`config.mk`:
```
export PLATFORM = asap7
export DESIGN_NAME = fxp_alu_seq
export DESIGN_NICKNAME = d
export VERILOG_FILES = /design/src/rtl/fxp_alu_pkg.sv /design/src/rtl/fxp_div_iter.sv /design/src/rtl/fxp_alu_seq.sv
export SDC_FILE = /design/constraint.sdc
export NUM_CORES = 2
export LEC_CHECK = 0
export ABC_AREA = 0
export BUFFER_PORTS_ARGS = -buffer_cell BUFx2_ASAP7_75t_R
export CORE_ASPECT_RATIO = 0.9
export CORE_UTILIZATION = 25
export CORNER = BC
export CTS_CLUSTER_DIAMETER = 8
export DETAILED_ROUTE_END_ITERATION = 10
export PLACE_DENSITY_LB_ADDON = 0.25
export SYNTH_ARGS = -nofsm -noshare
export SYNTH_HDL_FRONTEND = slang
export SYNTH_HIERARCHICAL = 1
export SYNTH_MINIMUM_KEEP_SIZE = 0
export SYNTH_SLANG_ARGS = --single-unit
```
`constraint.sdc`:
```
# times in ps, capacitances in fF
create_clock -name clk -period 1210 [get_ports clk]
set_clock_uncertainty 20 [all_clocks]
set_input_delay 242 -clock clk [delete_from_list [all_inputs] [get_ports clk]]
set_output_delay 242 -clock clk [all_outputs]
set_load 3 [all_outputs]
```
`src/rtl/fxp_alu_pkg.sv`:
```
// Shared types for the sequential fixed-point ALU: operation codes and FSM states.
package fxp_alu_pkg;

  typedef enum logic [1:0] {
    OP_ADD = 2'b00,
    OP_SUB = 2'b01,
    OP_MUL = 2'b10,
    OP_DIV = 2'b11
  } op_e;

  typedef enum logic [1:0] {
    S_IDLE = 2'b00,
    S_MUL  = 2'b01,
    S_DIV  = 2'b10,
    S_DONE = 2'b11
  } state_e;

endpackage

```
`src/rtl/fxp_div_iter.sv`:
```
// Restoring unsigned divider: (dividend << FRAC) / divisor, one quotient bit per cycle.
// done is high during the cycle that produces the last bit; quotient then carries the final value.
module fxp_div_iter
  import fxp_alu_pkg::*;
#(
  parameter int W    = 32,
  parameter int FRAC = W / 2
) (
  input  logic                clk,
  input  logic                rst,
  input  logic                start,
  input  logic [W-1:0]        dividend,
  input  logic [W-1:0]        divisor,
  output logic                busy,
  output logic                done,
  output logic [W+FRAC-1:0]   quotient
);

  localparam int N  = W + FRAC;
  localparam int CW = $clog2(N + 1);

  logic [N-1:0]  dvd_reg;
  logic [W-1:0]  dvs_reg;
  logic [W-1:0]  rem_reg;
  logic [N-1:0]  quo_reg;
  logic [CW-1:0] cnt_reg;
  logic          busy_reg;

  logic [W:0]    rem_shift;
  logic [W:0]    rem_diff;
  logic          rem_ge;
  logic [W-1:0]  rem_next;
  logic [N-1:0]  quo_next;

  // The remainder stays below the divisor, so after the trial subtraction a
  // clear top bit means the shifted remainder was large enough.
  always_comb begin
    rem_shift = {rem_reg, dvd_reg[N-1]};
    rem_diff  = rem_shift - {1'b0, dvs_reg};
    rem_ge    = ~rem_diff[W];
    rem_next  = rem_ge ? rem_diff[W-1:0] : rem_shift[W-1:0];
    quo_next  = {quo_reg[N-2:0], rem_ge};
  end

  assign busy     = busy_reg;
  assign done     = busy_reg && (cnt_reg == CW'(1));
  assign quotient = quo_next;

  always_ff @(posedge clk or posedge rst) begin
    if (rst) begin
      dvd_reg  <= '0;
      dvs_reg  <= '0;
      rem_reg  <= '0;
      quo_reg  <= '0;
      cnt_reg  <= '0;
      busy_reg <= 1'b0;
    end else if (start) begin
      dvd_reg  <= {dividend, {FRAC{1'b0}}};
      dvs_reg  <= divisor;
      rem_reg  <= '0;
      quo_reg  <= '0;
      cnt_reg  <= CW'(N);
      busy_reg <= 1'b1;
    end else if (busy_reg) begin
      dvd_reg <= dvd_reg << 1;
      rem_reg <= rem_next;
      quo_reg <= quo_next;
      cnt_reg <= cnt_reg - CW'(1);
      if (cnt_reg == CW'(1)) begin
        busy_reg <= 1'b0;
      end
    end
  end

endmodule

```
`src/rtl/fxp_alu_seq.sv`:
```
// Sequential signed fixed-point ALU (ADD/SUB/MUL/DIV) with valid/ready handshakes.
// Define FXP_ALU_SAT_EN to saturate overflowing results; otherwise they wrap.
module fxp_alu_seq
  import fxp_alu_pkg::*;
#(
  parameter int W    = 32,
  parameter int FRAC = W / 2
) (
  input  logic         clk,
  input  logic         rst,
  input  logic         in_valid,
  output logic         in_ready,
  input  logic [1:0]   op,
  input  logic [W-1:0] a,
  input  logic [W-1:0] b,
  output logic         out_valid,
  input  logic         out_ready,
  output logic [W-1:0] result,
  output logic         ovf,
  output logic         dz
);

  localparam int MW = 2 * W + 2;
  localparam int N  = W + FRAC;

  localparam logic [W-1:0]  RES_MAX     = {1'b0, {(W-1){1'b1}}};
  localparam logic [W-1:0]  RES_MIN     = {1'b1, {(W-1){1'b0}}};
  localparam logic [MW-1:0] MAG_NEG_LIM = MW'(1) << (W - 1);
  localparam logic [MW-1:0] MAG_POS_LIM = MAG_NEG_LIM - MW'(1);

`ifdef FXP_ALU_SAT_EN
  localparam bit SAT = 1'b1;
`else
  localparam bit SAT = 1'b0;
`endif

  // Apply a sign to an unsigned magnitude and range-check it: returns {ovf, result}.
  function automatic logic [W:0] fin_mag(input logic [MW-1:0] mag, input logic neg);
    logic         ovf_f;
    logic [W-1:0] res_f;
    ovf_f = neg ? (mag > MAG_NEG_LIM) : (mag > MAG_POS_LIM);
    res_f = neg ? (~mag[W-1:0] + 1'b1) : mag[W-1:0];
    if (ovf_f && SAT) begin
      res_f = neg ? RES_MIN : RES_MAX;
    end
    return {ovf_f, res_f};
  endfunction

  function automatic logic [W:0] fin_sum(input logic [W:0] s);
    logic         ovf_f;
    logic [W-1:0] res_f;
    ovf_f = s[W] ^ s[W-1];
    res_f = s[W-1:0];
    if (ovf_f && SAT) begin
      res_f = s[W] ? RES_MIN : RES_MAX;
    end
    return {ovf_f, res_f};
  endfunction

  // W+1 bits so that the most negative operand keeps its exact magnitude.
  function automatic logic [W:0] mag_of(input logic [W-1:0] x);
    logic [W:0] ext;
    ext = {x[W-1], x};
    return x[W-1] ? (~ext + 1'b1) : ext;
  endfunction

  state_e        state_reg, state_next;
  logic [W:0]    a_mag_reg, b_mag_reg;
  logic          neg_reg;
  logic [W-1:0]  result_reg;
  logic          ovf_reg;
  logic          dz_reg;

  op_e           op_in;
  logic          accept;
  logic          b_zero;
  logic [W:0]    a_mag, b_mag;
  logic [W:0]    sum_add, sum_sub;
  logic [MW-1:0] mul_prod, mul_mag;
  logic [W:0]    add_fin, sub_fin, mul_fin, div_fin;

  logic          div_start;
  logic          div_busy;
  logic          div_done;
  logic          div_finish;
  logic [N-1:0]  div_quotient;

  assign op_in  = op_e'(op);
  assign accept = in_valid && in_ready;
  assign b_zero = (b == '0);
  assign a_mag  = mag_of(a);
  assign b_mag  = mag_of(b);

  assign sum_add  = {a[W-1], a} + {b[W-1], b};
  assign sum_sub  = {a[W-1], a} - {b[W-1], b};
  assign mul_prod = MW'(a_mag_reg) * MW'(b_mag_reg);
  assign mul_mag  = mul_prod >> FRAC;

  assign add_fin = fin_sum(sum_add);
  assign sub_fin = fin_sum(sum_sub);
  assign mul_fin = fin_mag(mul_mag, neg_reg);
  assign div_fin = fin_mag(MW'(div_quotient), neg_reg);

  assign div_start = accept && (op_in == OP_DIV) && !b_zero;
  // An idle divider while in S_DIV can only mean lost state; leave rather than hang.
  assign div_finish = div_done || !div_busy;

  fxp_div_iter #(
    .W    (W),
    .FRAC (FRAC)
  ) u_div (
    .clk      (clk),
    .rst      (rst),
    .start    (div_start),
    .dividend (a_mag[W-1:0]),
    .divisor  (b_mag[W-1:0]),
    .busy     (div_busy),
    .done     (div_done),
    .quotient (div_quotient)
  );

  always_ff @(posedge clk or posedge rst) begin
    if (rst) begin
      state_reg <= S_IDLE;
    end else begin
      state_reg <= state_next;
    end
  end

  always_comb begin
    state_next = state_reg;
    in_ready   = 1'b0;
    out_valid  = 1'b0;
    case (state_reg)
      S_IDLE: begin
        in_ready = 1'b1;
        if (in_valid) begin
          case (op_in)
            OP_MUL:  state_next = S_MUL;
            OP_DIV:  state_next = b_zero ? S_DONE : S_DIV;
            default: state_next = S_DONE;
          endcase
        end
      end
      S_MUL: state_next = S_DONE;
      S_DIV: begin
        if (div_finish) begin
          state_next = S_DONE;
        end
      end
      S_DONE: begin
        out_valid = 1'b1;
        if (out_ready) begin
          state_next = S_IDLE;
        end
      end
      default: state_next = S_IDLE;
    endcase
  end

  always_ff @(posedge clk or posedge rst) begin
    if (rst) begin
      a_mag_reg  <= '0;
      b_mag_reg  <= '0;
      neg_reg    <= 1'b0;
      result_reg <= '0;
      ovf_reg    <= 1'b0;
      dz_reg     <= 1'b0;
    end else begin
      case (state_reg)
        S_IDLE: begin
          if (accept) begin
            a_mag_reg <= a_mag;
            b_mag_reg <= b_mag;
            neg_reg   <= a[W-1] ^ b[W-1];
            ovf_reg   <= 1'b0;
            dz_reg    <= 1'b0;
            case (op_in)
              OP_ADD: {ovf_reg, result_reg} <= add_fin;
              OP_SUB: {ovf_reg, result_reg} <= sub_fin;
              OP_DIV: begin
                if (b_zero) begin
                  dz_reg     <= 1'b1;
                  result_reg <= a[W-1] ? RES_MIN : RES_MAX;
                end
              end
              default: ;
            endcase
          end
        end
        S_MUL: {ovf_reg, result_reg} <= mul_fin;
        S_DIV: begin
          if (div_finish) begin
            {ovf_reg, result_reg} <= div_fin;
          end
        end
        default: ;
      endcase
    end
  end

  assign result = result_reg;
  assign ovf    = ovf_reg;
  assign dz     = dz_reg;

endmodule

```
`asap7_excerpts/config.mk`:
```
# Some lines of asap7/config.mk
# The design's config.mk overrides what is set with ?=.
export DONT_USE_CELLS          = *x1p*_ASAP7* *xp*_ASAP7*
export DONT_USE_CELLS          += SDF* ICG*
export IO_PLACER_H             ?= M4
export IO_PLACER_V             ?= M5
export MIN_ROUTING_LAYER       ?= M2
export MIN_CLK_ROUTING_LAYER   ?= M4
export MAX_ROUTING_LAYER       ?= M7
```
`asap7_excerpts/tech.lef`:
```
# Some lines of asap7/lef/asap7_tech_1x_201209.lef
LAYER M2
  TYPE ROUTING ;
  DIRECTION HORIZONTAL ;
  WIDTH 0.018 ;
  PITCH 0.045 0.036 ;
END M2
LAYER M3
  TYPE ROUTING ;
  DIRECTION VERTICAL ;
  PITCH 0.036 ;
  WIDTH 0.018 ;
END M3
LAYER M4
  TYPE ROUTING ;
  DIRECTION HORIZONTAL ;
  PITCH 0.048 ;
  WIDTH 0.024 ;
END M4
LAYER M5
  TYPE ROUTING ;
  DIRECTION VERTICAL ;
  PITCH 0.048 ;
  WIDTH 0.024 ;
END M5
LAYER M6
  TYPE ROUTING ;
  DIRECTION HORIZONTAL ;
  PITCH 0.064 ;
  WIDTH 0.032 ;
END M6
LAYER M7
  TYPE ROUTING ;
  DIRECTION VERTICAL ;
  PITCH 0.064 ;
  WIDTH 0.032 ;
  TYPE ROUTING ;
  DIRECTION VERTICAL ;
END M7
# Some lines of asap7/lef/asap7sc7p5t_28_R_1x_220121a.lef
SITE asap7sc7p5t
  CLASS CORE ;
  SIZE 0.054 BY 0.270 ;
END asap7sc7p5t
```
`asap7_excerpts/setRC.tcl`:
```
# Some lines of asap7/setRC.tcl
# kohm/um and fF/um, for estimates until the routed wires are extracted.
set_layer_rc -layer M2 -resistance 4.62311E-02 -capacitance 1.84542E-01
set_layer_rc -layer M3 -resistance 3.63251E-02 -capacitance 1.53955E-01
set_layer_rc -layer M4 -resistance 2.03083E-02 -capacitance 1.89434E-01
set_layer_rc -layer M5 -resistance 1.93005E-02 -capacitance 1.71593E-01
set_layer_rc -layer M6 -resistance 1.18619E-02 -capacitance 1.76146E-01
set_layer_rc -layer M7 -resistance 1.25311E-02 -capacitance 1.47030E-01
set_wire_rc -signal -resistance 3.23151E-02 -capacitance 1.73323E-01
set_wire_rc -clock -resistance 5.13971E-02 -capacitance 1.44549E-01
```
`asap7_excerpts/cells.lib`:
```
/* Excerpt of the cell library that the flow read, with its values unchanged. It holds, for a
   selection of cell families, the type with the most instances after synthesis. It also covers part
   of the worst setup path after layout. Some of that path's arcs have their delay table, with only
   the index points near the path's slews and loads. Of an arc's conditions, only those that set its
   delay on the path are kept. Units and nominal conditions, the same in each file, are given once.
   Everything else is left out. */
/* asap7/lib/NLDM/asap7sc7p5t_AO_RVT_FF_nldm_211120.lib.gz */
library (asap7sc7p5t_AO_RVT_FF_nldm_211120) {
  delay_model : table_lookup;
  capacitive_load_unit (1,ff);
  leakage_power_unit : "1pW";
  time_unit : "1ps";
  voltage_unit : "1V";
  nom_temperature : 0;
  nom_voltage : 0.77;
  operating_conditions (PVT_0P77V_0C) {
    process : 1;
    temperature : 0;
    voltage : 0.77;
  }
  lu_table_template (delay_template_7x7_x1) {
    variable_1 : input_net_transition;
    variable_2 : total_output_net_capacitance;
  }
  cell (AOI211x1_ASAP7_75t_R) {
    area : 0.17496;
    pin (Y) {
      direction : output;
      function : "(!A1 * !B * !C) + (!A2 * !B * !C)";
      max_capacitance : 46.08;
      timing () {
        related_pin : "B";
        timing_sense : negative_unate;
        timing_type : combinational;
        when : "(!A1 * A2 * !C)";
        cell_rise (delay_template_7x7_x1) {
          index_1 ("5, 10, 20, 40");
          index_2 ("2.88, 5.76");
          values ( \
            "17.6404, 28.5354", \
            "18.8207, 29.7336", \
            "21.1629, 32.1186", \
            "25.3818, 36.9332" \
          );
        }
      }
    }
    pin (A1) {
      direction : input;
      capacitance : 0.91577;
    }
    pin (A2) {
      direction : input;
      capacitance : 0.997;
    }
    pin (B) {
      direction : input;
      capacitance : 0.975073;
    }
    pin (C) {
      direction : input;
      capacitance : 1.05968;
    }
  }
}
/* asap7/lib/NLDM/asap7sc7p5t_INVBUF_RVT_FF_nldm_220122.lib.gz */
library (asap7sc7p5t_INVBUF_RVT_FF_nldm_211120) {
  lu_table_template (delay_template_7x7_x1) {
    variable_1 : input_net_transition;
    variable_2 : total_output_net_capacitance;
  }
  cell (INVx1_ASAP7_75t_R) {
    area : 0.04374;
    leakage_power () {
      value : 32.6162;
    }
    pin (Y) {
      direction : output;
      function : "!A";
      max_capacitance : 46.08;
      timing () {
        related_pin : "A";
        timing_sense : negative_unate;
        timing_type : combinational;
        cell_fall (delay_template_7x7_x1) {
          index_1 ("20, 40");
          index_2 ("0.72, 1.44, 2.88, 5.76");
          values ( \
            "7.4414, 10.1602, 14.3589, 21.2492", \
            "9.35102, 13.0167, 18.6943, 27.2499" \
          );
        }
      }
    }
    pin (A) {
      direction : input;
      capacitance : 0.683716;
    }
  }
}
/* asap7/lib/NLDM/asap7sc7p5t_OA_RVT_FF_nldm_211120.lib.gz */
library (asap7sc7p5t_OA_RVT_FF_nldm_211120) {
  lu_table_template (delay_template_7x7_x1) {
    variable_1 : input_net_transition;
    variable_2 : total_output_net_capacitance;
  }
  cell (OA31x2_ASAP7_75t_R) {
    area : 0.2187;
    pin (Y) {
      direction : output;
      function : "(A1 * B1) + (A2 * B1) + (A3 * B1)";
      max_capacitance : 92.16;
      timing () {
        related_pin : "A3";
        timing_sense : positive_unate;
        timing_type : combinational;
        cell_rise (delay_template_7x7_x1) {
          index_1 ("5, 10");
          index_2 ("1.44, 2.88");
          values ( \
            "18.4112, 21.1719", \
            "19.6394, 22.3431" \
          );
        }
      }
    }
    pin (A1) {
      direction : input;
      capacitance : 0.976859;
    }
    pin (A2) {
      direction : input;
      capacitance : 0.981166;
    }
    pin (A3) {
      direction : input;
      capacitance : 1.15869;
    }
    pin (B1) {
      direction : input;
      capacitance : 0.556164;
    }
  }
}
/* asap7/lib/NLDM/asap7sc7p5t_SIMPLE_RVT_FF_nldm_211120.lib.gz */
library (asap7sc7p5t_SIMPLE_RVT_FF_nldm_250407) {
  lu_table_template (delay_template_7x7) {
    variable_1 : input_net_transition;
    variable_2 : total_output_net_capacitance;
  }
  cell (FAx1_ASAP7_75t_R) {
    area : 0.20412;
    cell_leakage_power : 145.43;
    leakage_power () {
      value : 145.43;
    }
    pin (CON) {
      direction : output;
      function : "(!A * !B) + (!A * !CI) + (!B * !CI)";
      max_capacitance : 46.08;
    }
    pin (SN) {
      direction : output;
      function : "(A * B * !CI) + (A * !B * CI) + (!A * B * CI) + (!A * !B * !CI)";
      max_capacitance : 46.08;
      timing () {
        related_pin : "CI";
        timing_sense : non_unate;
        timing_type : combinational;
        cell_fall (delay_template_7x7) {
          index_1 ("10, 20");
          index_2 ("0.72, 1.44, 2.88");
          values ( \
            "27.638, 36.8233, 54.9027", \
            "30.5261, 39.8049, 57.9584" \
          );
        }
      }
    }
    pin (A) {
      direction : input;
      capacitance : 2.04328;
    }
    pin (B) {
      direction : input;
      capacitance : 2.24198;
    }
    pin (CI) {
      direction : input;
      capacitance : 1.65129;
    }
  }
  cell (NOR2x1_ASAP7_75t_R) {
    area : 0.08748;
    cell_leakage_power : 45.8729;
    leakage_power () {
      value : 45.8729;
    }
    pin (Y) {
      direction : output;
      function : "(!A * !B)";
      max_capacitance : 46.08;
    }
    pin (A) {
      direction : input;
      capacitance : 1.08944;
    }
    pin (B) {
      direction : input;
      capacitance : 1.10419;
    }
  }
  cell (OR3x1_ASAP7_75t_R) {
    area : 0.08748;
    pin (Y) {
      direction : output;
      function : "(A) + (B) + (C)";
      max_capacitance : 46.08;
      timing () {
        related_pin : "B";
        timing_sense : positive_unate;
        timing_type : combinational;
        cell_rise (delay_template_7x7) {
          index_1 ("10, 20");
          index_2 ("0.72, 1.44");
          values ( \
            "11.9354, 14.0183", \
            "14.0867, 16.209" \
          );
        }
      }
    }
    pin (A) {
      direction : input;
      capacitance : 0.653695;
    }
    pin (B) {
      direction : input;
      capacitance : 0.613187;
    }
    pin (C) {
      direction : input;
      capacitance : 0.646268;
    }
  }
}
/* asap7/lib/NLDM/asap7sc7p5t_SEQ_RVT_FF_nldm_220123.lib */
library (asap7sc7p5t_SEQ_RVT_FF_nldm_220123) {
  lu_table_template (delay_template_7x7) {
    variable_1 : input_net_transition;
    variable_2 : total_output_net_capacitance;
  }
  cell (DFFASRHQNx1_ASAP7_75t_R) {
    area : 0.37908;
    pin (QN) {
      direction : output;
      function : "IQN";
      max_capacitance : 46.08;
      timing () {
        related_pin : "CLK";
        timing_sense : non_unate;
        timing_type : rising_edge;
        cell_rise (delay_template_7x7) {
          index_1 ("5, 10, 20");
          index_2 ("23.04, 46.08");
          values ( \
            "103.23, 163.707", \
            "104.727, 165.441", \
            "107.432, 168.159" \
          );
        }
      }
    }
    pin (CLK) {
      direction : input;
      capacitance : 0.503152;
    }
    pin (D) {
      direction : input;
      capacitance : 0.623429;
    }
    pin (RESETN) {
      direction : input;
      capacitance : 0.802909;
    }
    pin (SETN) {
      direction : input;
      capacitance : 1.16446;
    }
    ff (IQN,IQNN) {
      clear : "!SETN";
      clocked_on : "CLK";
      next_state : "!D";
      preset : "!RESETN";
    }
  }
}
```
# Use of the excerpt's cells after synthesis
# lib_cell n area_um2
set synth_cells_by_type {}
lappend synth_cells_by_type {INVx1 1860 81.356}
lappend synth_cells_by_type {NOR2x1 1053 92.116}
lappend synth_cells_by_type {FAx1 898 183.300}
lappend synth_cells_by_type {DFFASRHQNx1 251 95.149}
lappend synth_cells_by_type {OR3x1 206 18.021}
lappend synth_cells_by_type {AOI211x1 18 3.149}
lappend synth_cells_by_type {OA31x2 12 2.624}
lappend synth_cells_by_type {{other types (44)} 3190 348.375}
lappend synth_cells_by_type {total 7488 824.091}

# Worst setup path after layout, arc by arc
# Loads are pin plus wire capacitance. Wire resistance can move a delay away from a plain table lookup.
dict set report layout_path_start {
  kind {reg2reg}
  launch_clk_at_ps 66.8
}
# lib_cell pins edge_in_out wire_delay_in_ps input_transition_ps load_fF arc_delay_ps
set layout_arcs {}
lappend layout_arcs {DFFASRHQNx1 CLK->QN rise->rise 0.0 9.8 29.98 109.4}
lappend layout_arcs {BUFx3 A->Y rise->rise 4.1 203.8 18.95 44.2}
lappend layout_arcs {NOR2x1 B->Y rise->fall 1.3 48.4 2.33 18.9}
lappend layout_arcs {FAx1 B->CON fall->rise 0.2 22.9 1.07 21.9}
lappend layout_arcs {INVx1 A->Y rise->fall 0.1 33.4 2.49 15.7}
lappend layout_arcs {FAx1 A->SN fall->fall 0.3 20.4 0.83 32.0}
lappend layout_arcs {INVx1 A->Y fall->rise 0.1 22.1 1.82 13.1}
lappend layout_arcs {FAx1 CI->SN rise->fall 0.2 16.6 1.40 38.1}
lappend layout_arcs {INVx1 A->Y fall->rise 0.2 32.0 1.74 14.9}
lappend layout_arcs {FAx1 CI->SN rise->fall 0.1 18.5 0.77 30.7}
lappend layout_arcs {INVx1 A->Y fall->rise 0.1 21.0 1.72 12.6}
lappend layout_arcs {FAx1 CI->SN rise->fall 0.1 15.7 2.30 49.0}
lappend layout_arcs {{[... 5 more ...]} n/a n/a n/a n/a n/a n/a}
lappend layout_arcs {AND2x2 B->Y rise->rise 0.3 13.6 2.89 19.3}
lappend layout_arcs {AND3x1 C->Y rise->rise 0.2 12.9 3.86 27.8}
lappend layout_arcs {NAND2x1 B->Y rise->fall 0.2 28.4 2.44 13.8}
lappend layout_arcs {AO21x1 B->Y fall->fall 0.6 18.9 6.80 30.7}
lappend layout_arcs {OA21x2 A2->Y fall->fall 5.2 42.8 8.22 35.1}
lappend layout_arcs {OA211x2 A1->Y fall->fall 3.0 29.1 1.03 26.6}
lappend layout_arcs {AOI211x1 B->Y fall->rise 0.1 10.1 4.60 25.2}
lappend layout_arcs {AND5x1 B->Y rise->rise 0.2 47.3 3.68 42.0}
lappend layout_arcs {AND5x1 D->Y rise->rise 0.7 30.2 7.47 49.7}
lappend layout_arcs {AND5x1 E->Y rise->rise 2.3 55.1 0.76 33.2}
lappend layout_arcs {OR3x1 B->Y rise->rise 0.1 13.3 1.20 14.0}
lappend layout_arcs {OA31x2 A3->Y rise->rise 0.1 9.7 0.71 18.2}
dict set report layout_path_end {
  arrival_time_ps 1046.2
  t_required_ps 1242.6
  path_slack_ps 196.4
}

==> run_summary.xml <==
<?xml version="1.0" encoding="UTF-8"?>
<metrics>
  <group name="clock_tree">
    <metric name="tritoncts_clock_tree" unit="">done</metric>
    <metric name="cts.repair.resized" unit="">0</metric>
    <metric name="cts.repair_timing.setup_buffer_count" unit="">0</metric>
    <metric name="clock_tree_root_buffer_cell" unit="">BUFx16f_ASAP7_75t_R</metric>
    <metric name="ctsHoldBuffers" unit="">0</metric>
    <metric name="cts.reportedPaths.clkPinSlew" unit="ps">11</metric>
    <metric name="cts-root-to-sink-buffers" unit="">3</metric>
    <metric name="numClockSinks" unit="">251</metric>
    <metric name="h-tree-depth" unit="">2</metric>
    <metric name="worst_skew_pair.late_latency" unit="ps">69</metric>
    <metric name="cts_buffers" unit="">38</metric>
  </group>
  <group name="synthesis">
    <metric name="ys_ff_latch" unit="">251</metric>
    <metric name="postSynth.topFlopCell" unit="">DFFASRHQNx1_ASAP7_75t_R</metric>
    <metric name="synthDistinctLibCells" unit="">51</metric>
    <metric name="syn-instance-count" unit="">7488</metric>
    <metric name="per_instance_average_area_after_synthesis" unit="sq um">0.110</metric>
    <metric name="syn_area" unit="sq um">824</metric>
    <metric name="seq_area_frac_synth" unit="%">11.5</metric>
    <metric name="synthesis.yosys.warnings" unit="">33</metric>
    <metric name="ys_async_sr_fraction" unit="%">100</metric>
  </group>
  <group name="finish">
    <metric name="area_occupied_by_multi_input_gates" unit="sq um">615</metric>
    <metric name="final_util" unit="%">26.2</metric>
    <metric name="fill_cells" unit="">15200</metric>
    <metric name="largest_reg_flops" unit="">47</metric>
    <metric name="layout-area-overhead-vs-synth" unit="%">4.45</metric>
    <metric name="design.final.nets" unit="">8516</metric>
    <metric name="seq_area" unit="sq um">95.1</metric>
    <metric name="antenna_cells" unit="">0</metric>
    <metric name="layout-drive-gt1-share" unit="%">25.6</metric>
    <metric name="stdcell_count" unit="">8182</metric>
  </group>
  <group name="drt">
    <metric name="number_of_nets_with_antenna_violations_after_routing" unit="">0</metric>
    <metric name="dr.pass1.iters" unit="">7</metric>
    <metric name="dr.first_iter.drc_count" unit="">1243</metric>
    <metric name="vias" unit="">59800</metric>
    <metric name="routed_via_density" unit="">7.31</metric>
    <metric name="wl_per_cell" unit="um">2.77</metric>
    <metric name="remaining_drc_errors" unit="">0</metric>
    <metric name="detail_route.wirelength" unit="um">22700</metric>
  </group>
  <group name="worst_setup_path">
    <metric name="slowest_delay" unit="ps">109</metric>
    <metric name="worst_r2r_startpoint" unit="">b_mag_reg[5]$_DFFE_PP0P_</metric>
    <metric name="crit_slowest_cell" unit="">DFFASRHQNx1_ASAP7_75t_R</metric>
    <metric name="setup.worst_path.end_class" unit="">flop</metric>
    <metric name="critical_path.startpoint_type" unit="">flop</metric>
    <metric name="crit_required" unit="ps">1243</metric>
    <metric name="worstSetupStartpoint" unit="">b_mag_reg[5]$_DFFE_PP0P_</metric>
    <metric name="worst_path_most_repeated_cell" unit="">FAx1_ASAP7_75t_R</metric>
    <metric name="criticalPathCategory" unit="">reg -&gt; reg</metric>
    <metric name="arrival_time_at_the_worst_endpoint" unit="ps">1046</metric>
    <metric name="path_max_fanout" unit="">23</metric>
  </group>
  <group name="sta">
    <metric name="slew_violations" unit="">0</metric>
    <metric name="max_freq" unit="GHz">0.987</metric>
    <metric name="rsz0062_at_grt" unit="">false</metric>
    <metric name="fin_tns_setup" unit="ps">0</metric>
    <metric name="fin_crit_sh" unit="%">83.8</metric>
    <metric name="relSlewSlack" unit="%">14.4</metric>
    <metric name="worst_pin_slew" unit="ps">274</metric>
    <metric name="final.min_clock_period" unit="ps">1014</metric>
    <metric name="setup_viol" unit="">0</metric>
    <metric name="hold_slack" unit="ps">20.2</metric>
    <metric name="finalHoldViolations" unit="">0</metric>
  </group>
  <group name="grt">
    <metric name="first_global_vias" unit="">56200</metric>
    <metric name="largest_net_degree_at_the_start_of_global_routing" unit="">122</metric>
    <metric name="grt_pass1_wl" unit="um">34000</metric>
    <metric name="grt_use_total" unit="%">7.66</metric>
    <metric name="globalRoute.totalOverflow" unit="">0</metric>
  </group>
  <group name="min_path">
    <metric name="hold_path_class" unit="">reg -&gt; reg</metric>
    <metric name="hp-start" unit="">result[8]$_DFFE_PP0P_</metric>
  </group>
  <group name="floorplanning">
    <metric name="initial_core_util" unit="%">25.1</metric>
    <metric name="core_region_area" unit="sq mm">0.00328</metric>
    <metric name="number_of_placement_rows" unit="">201</metric>
    <metric name="die_boundary_width" unit="um">62.5</metric>
    <metric name="die_height" unit="um">56.5</metric>
    <metric name="floorplan.io_pins" unit="">106</metric>
    <metric name="die_area" unit="sq mm">0.00353</metric>
  </group>
  <group name="flow_run">
    <metric name="maxCapViolCount" unit="">0</metric>
  </group>
  <group name="status">
    <metric name="status" unit="">finished clean</metric>
  </group>
  <group name="placement">
    <metric name="gp_congestion" unit="">0.585</metric>
    <metric name="detailed_placer_s_ending_hpwl" unit="um">18700</metric>
    <metric name="io_buffers" unit="">105</metric>
    <metric name="post-place-cells" unit="">8112</metric>
  </group>
</metrics>
-- cell usage after synthesis (14+ instances only) --
cell type / count / share of area [%]
AND2x2_ASAP7_75t_R: 228 / 2.4
AND3x1_ASAP7_75t_R: 132 / 1.4
AND4x1_ASAP7_75t_R: 57 / 0.71
AO21x1_ASAP7_75t_R: 203 / 2.2
AO221x1_ASAP7_75t_R: 60 / 1.1
AO22x1_ASAP7_75t_R: 15 / 0.24
AO31x2_ASAP7_75t_R: 15 / 0.42
AO32x1_ASAP7_75t_R: 16 / 0.23
AOI211x1_ASAP7_75t_R: 18 / 0.38
AOI21x1_ASAP7_75t_R: 54 / 0.76
BUFx2_ASAP7_75t_R: 423 / 3.7
DFFASRHQNx1_ASAP7_75t_R: 251 / 12
FAx1_ASAP7_75t_R: 898 / 22
INVx1_ASAP7_75t_R: 1860 / 9.9
MAJx2_ASAP7_75t_R: 143 / 2.3
NAND2x1_ASAP7_75t_R: 346 / 3.7
NAND3x1_ASAP7_75t_R: 14 / 0.27
NOR2x1_ASAP7_75t_R: 1053 / 11
NOR3x1_ASAP7_75t_R: 21 / 0.41
OA211x2_ASAP7_75t_R: 174 / 2.5
OA21x2_ASAP7_75t_R: 272 / 3.4
OA22x2_ASAP7_75t_R: 18 / 0.32
OAI21x1_ASAP7_75t_R: 66 / 0.93
OR2x2_ASAP7_75t_R: 239 / 2.5
OR3x1_ASAP7_75t_R: 206 / 2.2
OR4x1_ASAP7_75t_R: 40 / 0.50
OR5x1_ASAP7_75t_R: 30 / 0.42
XNOR2x2_ASAP7_75t_R: 334 / 6.5
XOR2x2_ASAP7_75t_R: 188 / 3.7
-- routing by layer --
layer | up-vias | share of wire [%] | routed length (um) | track usage, %
M5 | 0 | 1.8 | 404 | 0.887
M1 | 20600 | - | - | -
M2 | 36100 | 42 | 9450 | 19.1
M3 | 2834 | 50 | 11200 | 15.6
M7 | - | 0 | 0 | 0
M6 | 0 | 0 | 0 | 0
M4 | 235 | 7.0 | 1580 | 1.52
-- through the flow --
stage	instance area (sq um)	setup slack (ps)
2_1_floorplan	835	282
5_1_grt	861	167
6_report	861	196
3_3_place_gp	837	206
4_1_cts	860	202
3_5_place_dp	838	202
-- critical path, delay by kind of cell (launching register included) --
family                   cells  cell delay, ps
flip-flops                   1             109
AO/OA/AOI/OAI                5             136
adder cells (fa/ha/maj)      7             295
buffers and inverters        6             116
AND/OR/NAND/NOR              8             219
XOR/XNOR                     2              82
-- worst paths after layout --
check	slack, ps	depth (start not counted)	end
max in group asynchronous	847	3	u_div/quo_reg[22]$_DFFE_PP0P_
hold reg to reg	20	1	result[8]$_DFFE_PP0P_
min in group asynchronous	179	2	a_mag_reg[1]$_DFFE_PP0P_
setup reg to reg	196	28	result[30]$_DFFE_PP0P_
setup / recovery	196	28	result[30]$_DFFE_PP0P_
hold / removal	20	1	result[8]$_DFFE_PP0P_
-- area by class of cell --
| type | count | area share, % |
|---|---|---|
| Multi-Input combinational cell | 4933 | 71.4 |
| Tap cell | 605 | 2.05 |
| Inverter | 1862 | 9.48 |
| Tie cell | 257 | 1.31 |
| Clock buffer | 42 | 1.97 |
| Clock inverter | 27 | 0.683 |
| Sequential cell | 251 | 11.1 |
| Timing Repair Buffer | 205 | 2.03 |
-- cell usage in the layout, fill, tap and decap left out, drive strengths merged, types with 21 or more instances in the layout --
| master | instances |
|---|---|
| INV | 1876 |
| BUF | 247 |
| XNOR2 | 340 |
| AO21 | 205 |
| AO221 | 65 |
| OA21 | 272 |
| AND4 | 57 |
| MAJ | 143 |
| XOR2 | 188 |
| OR5 | 30 |
| OR4 | 40 |
| AND2 | 230 |
| DFFASRHQN | 251 |
| OAI21 | 66 |
| OR3 | 216 |
| OR2 | 239 |
| FA | 898 |
| NOR3 | 21 |
| OA211 | 174 |
| AND3 | 133 |
| NAND2 | 346 |
| AOI21 | 54 |
| TIEHI | 253 |
| NOR2 | 1053 |
-- cells by family after synthesis --
kind of cell	synth area share, %
simple gates	26.1
buf+inv	13.8
fa+ha+maj	24.5
compound gates	13.7
xor+xnor	10.3
flops	11.5
other cells	0.0159
Power is not shown: default switching activity piles up to over one toggle a cycle in this logic, so the estimate is an artifact.
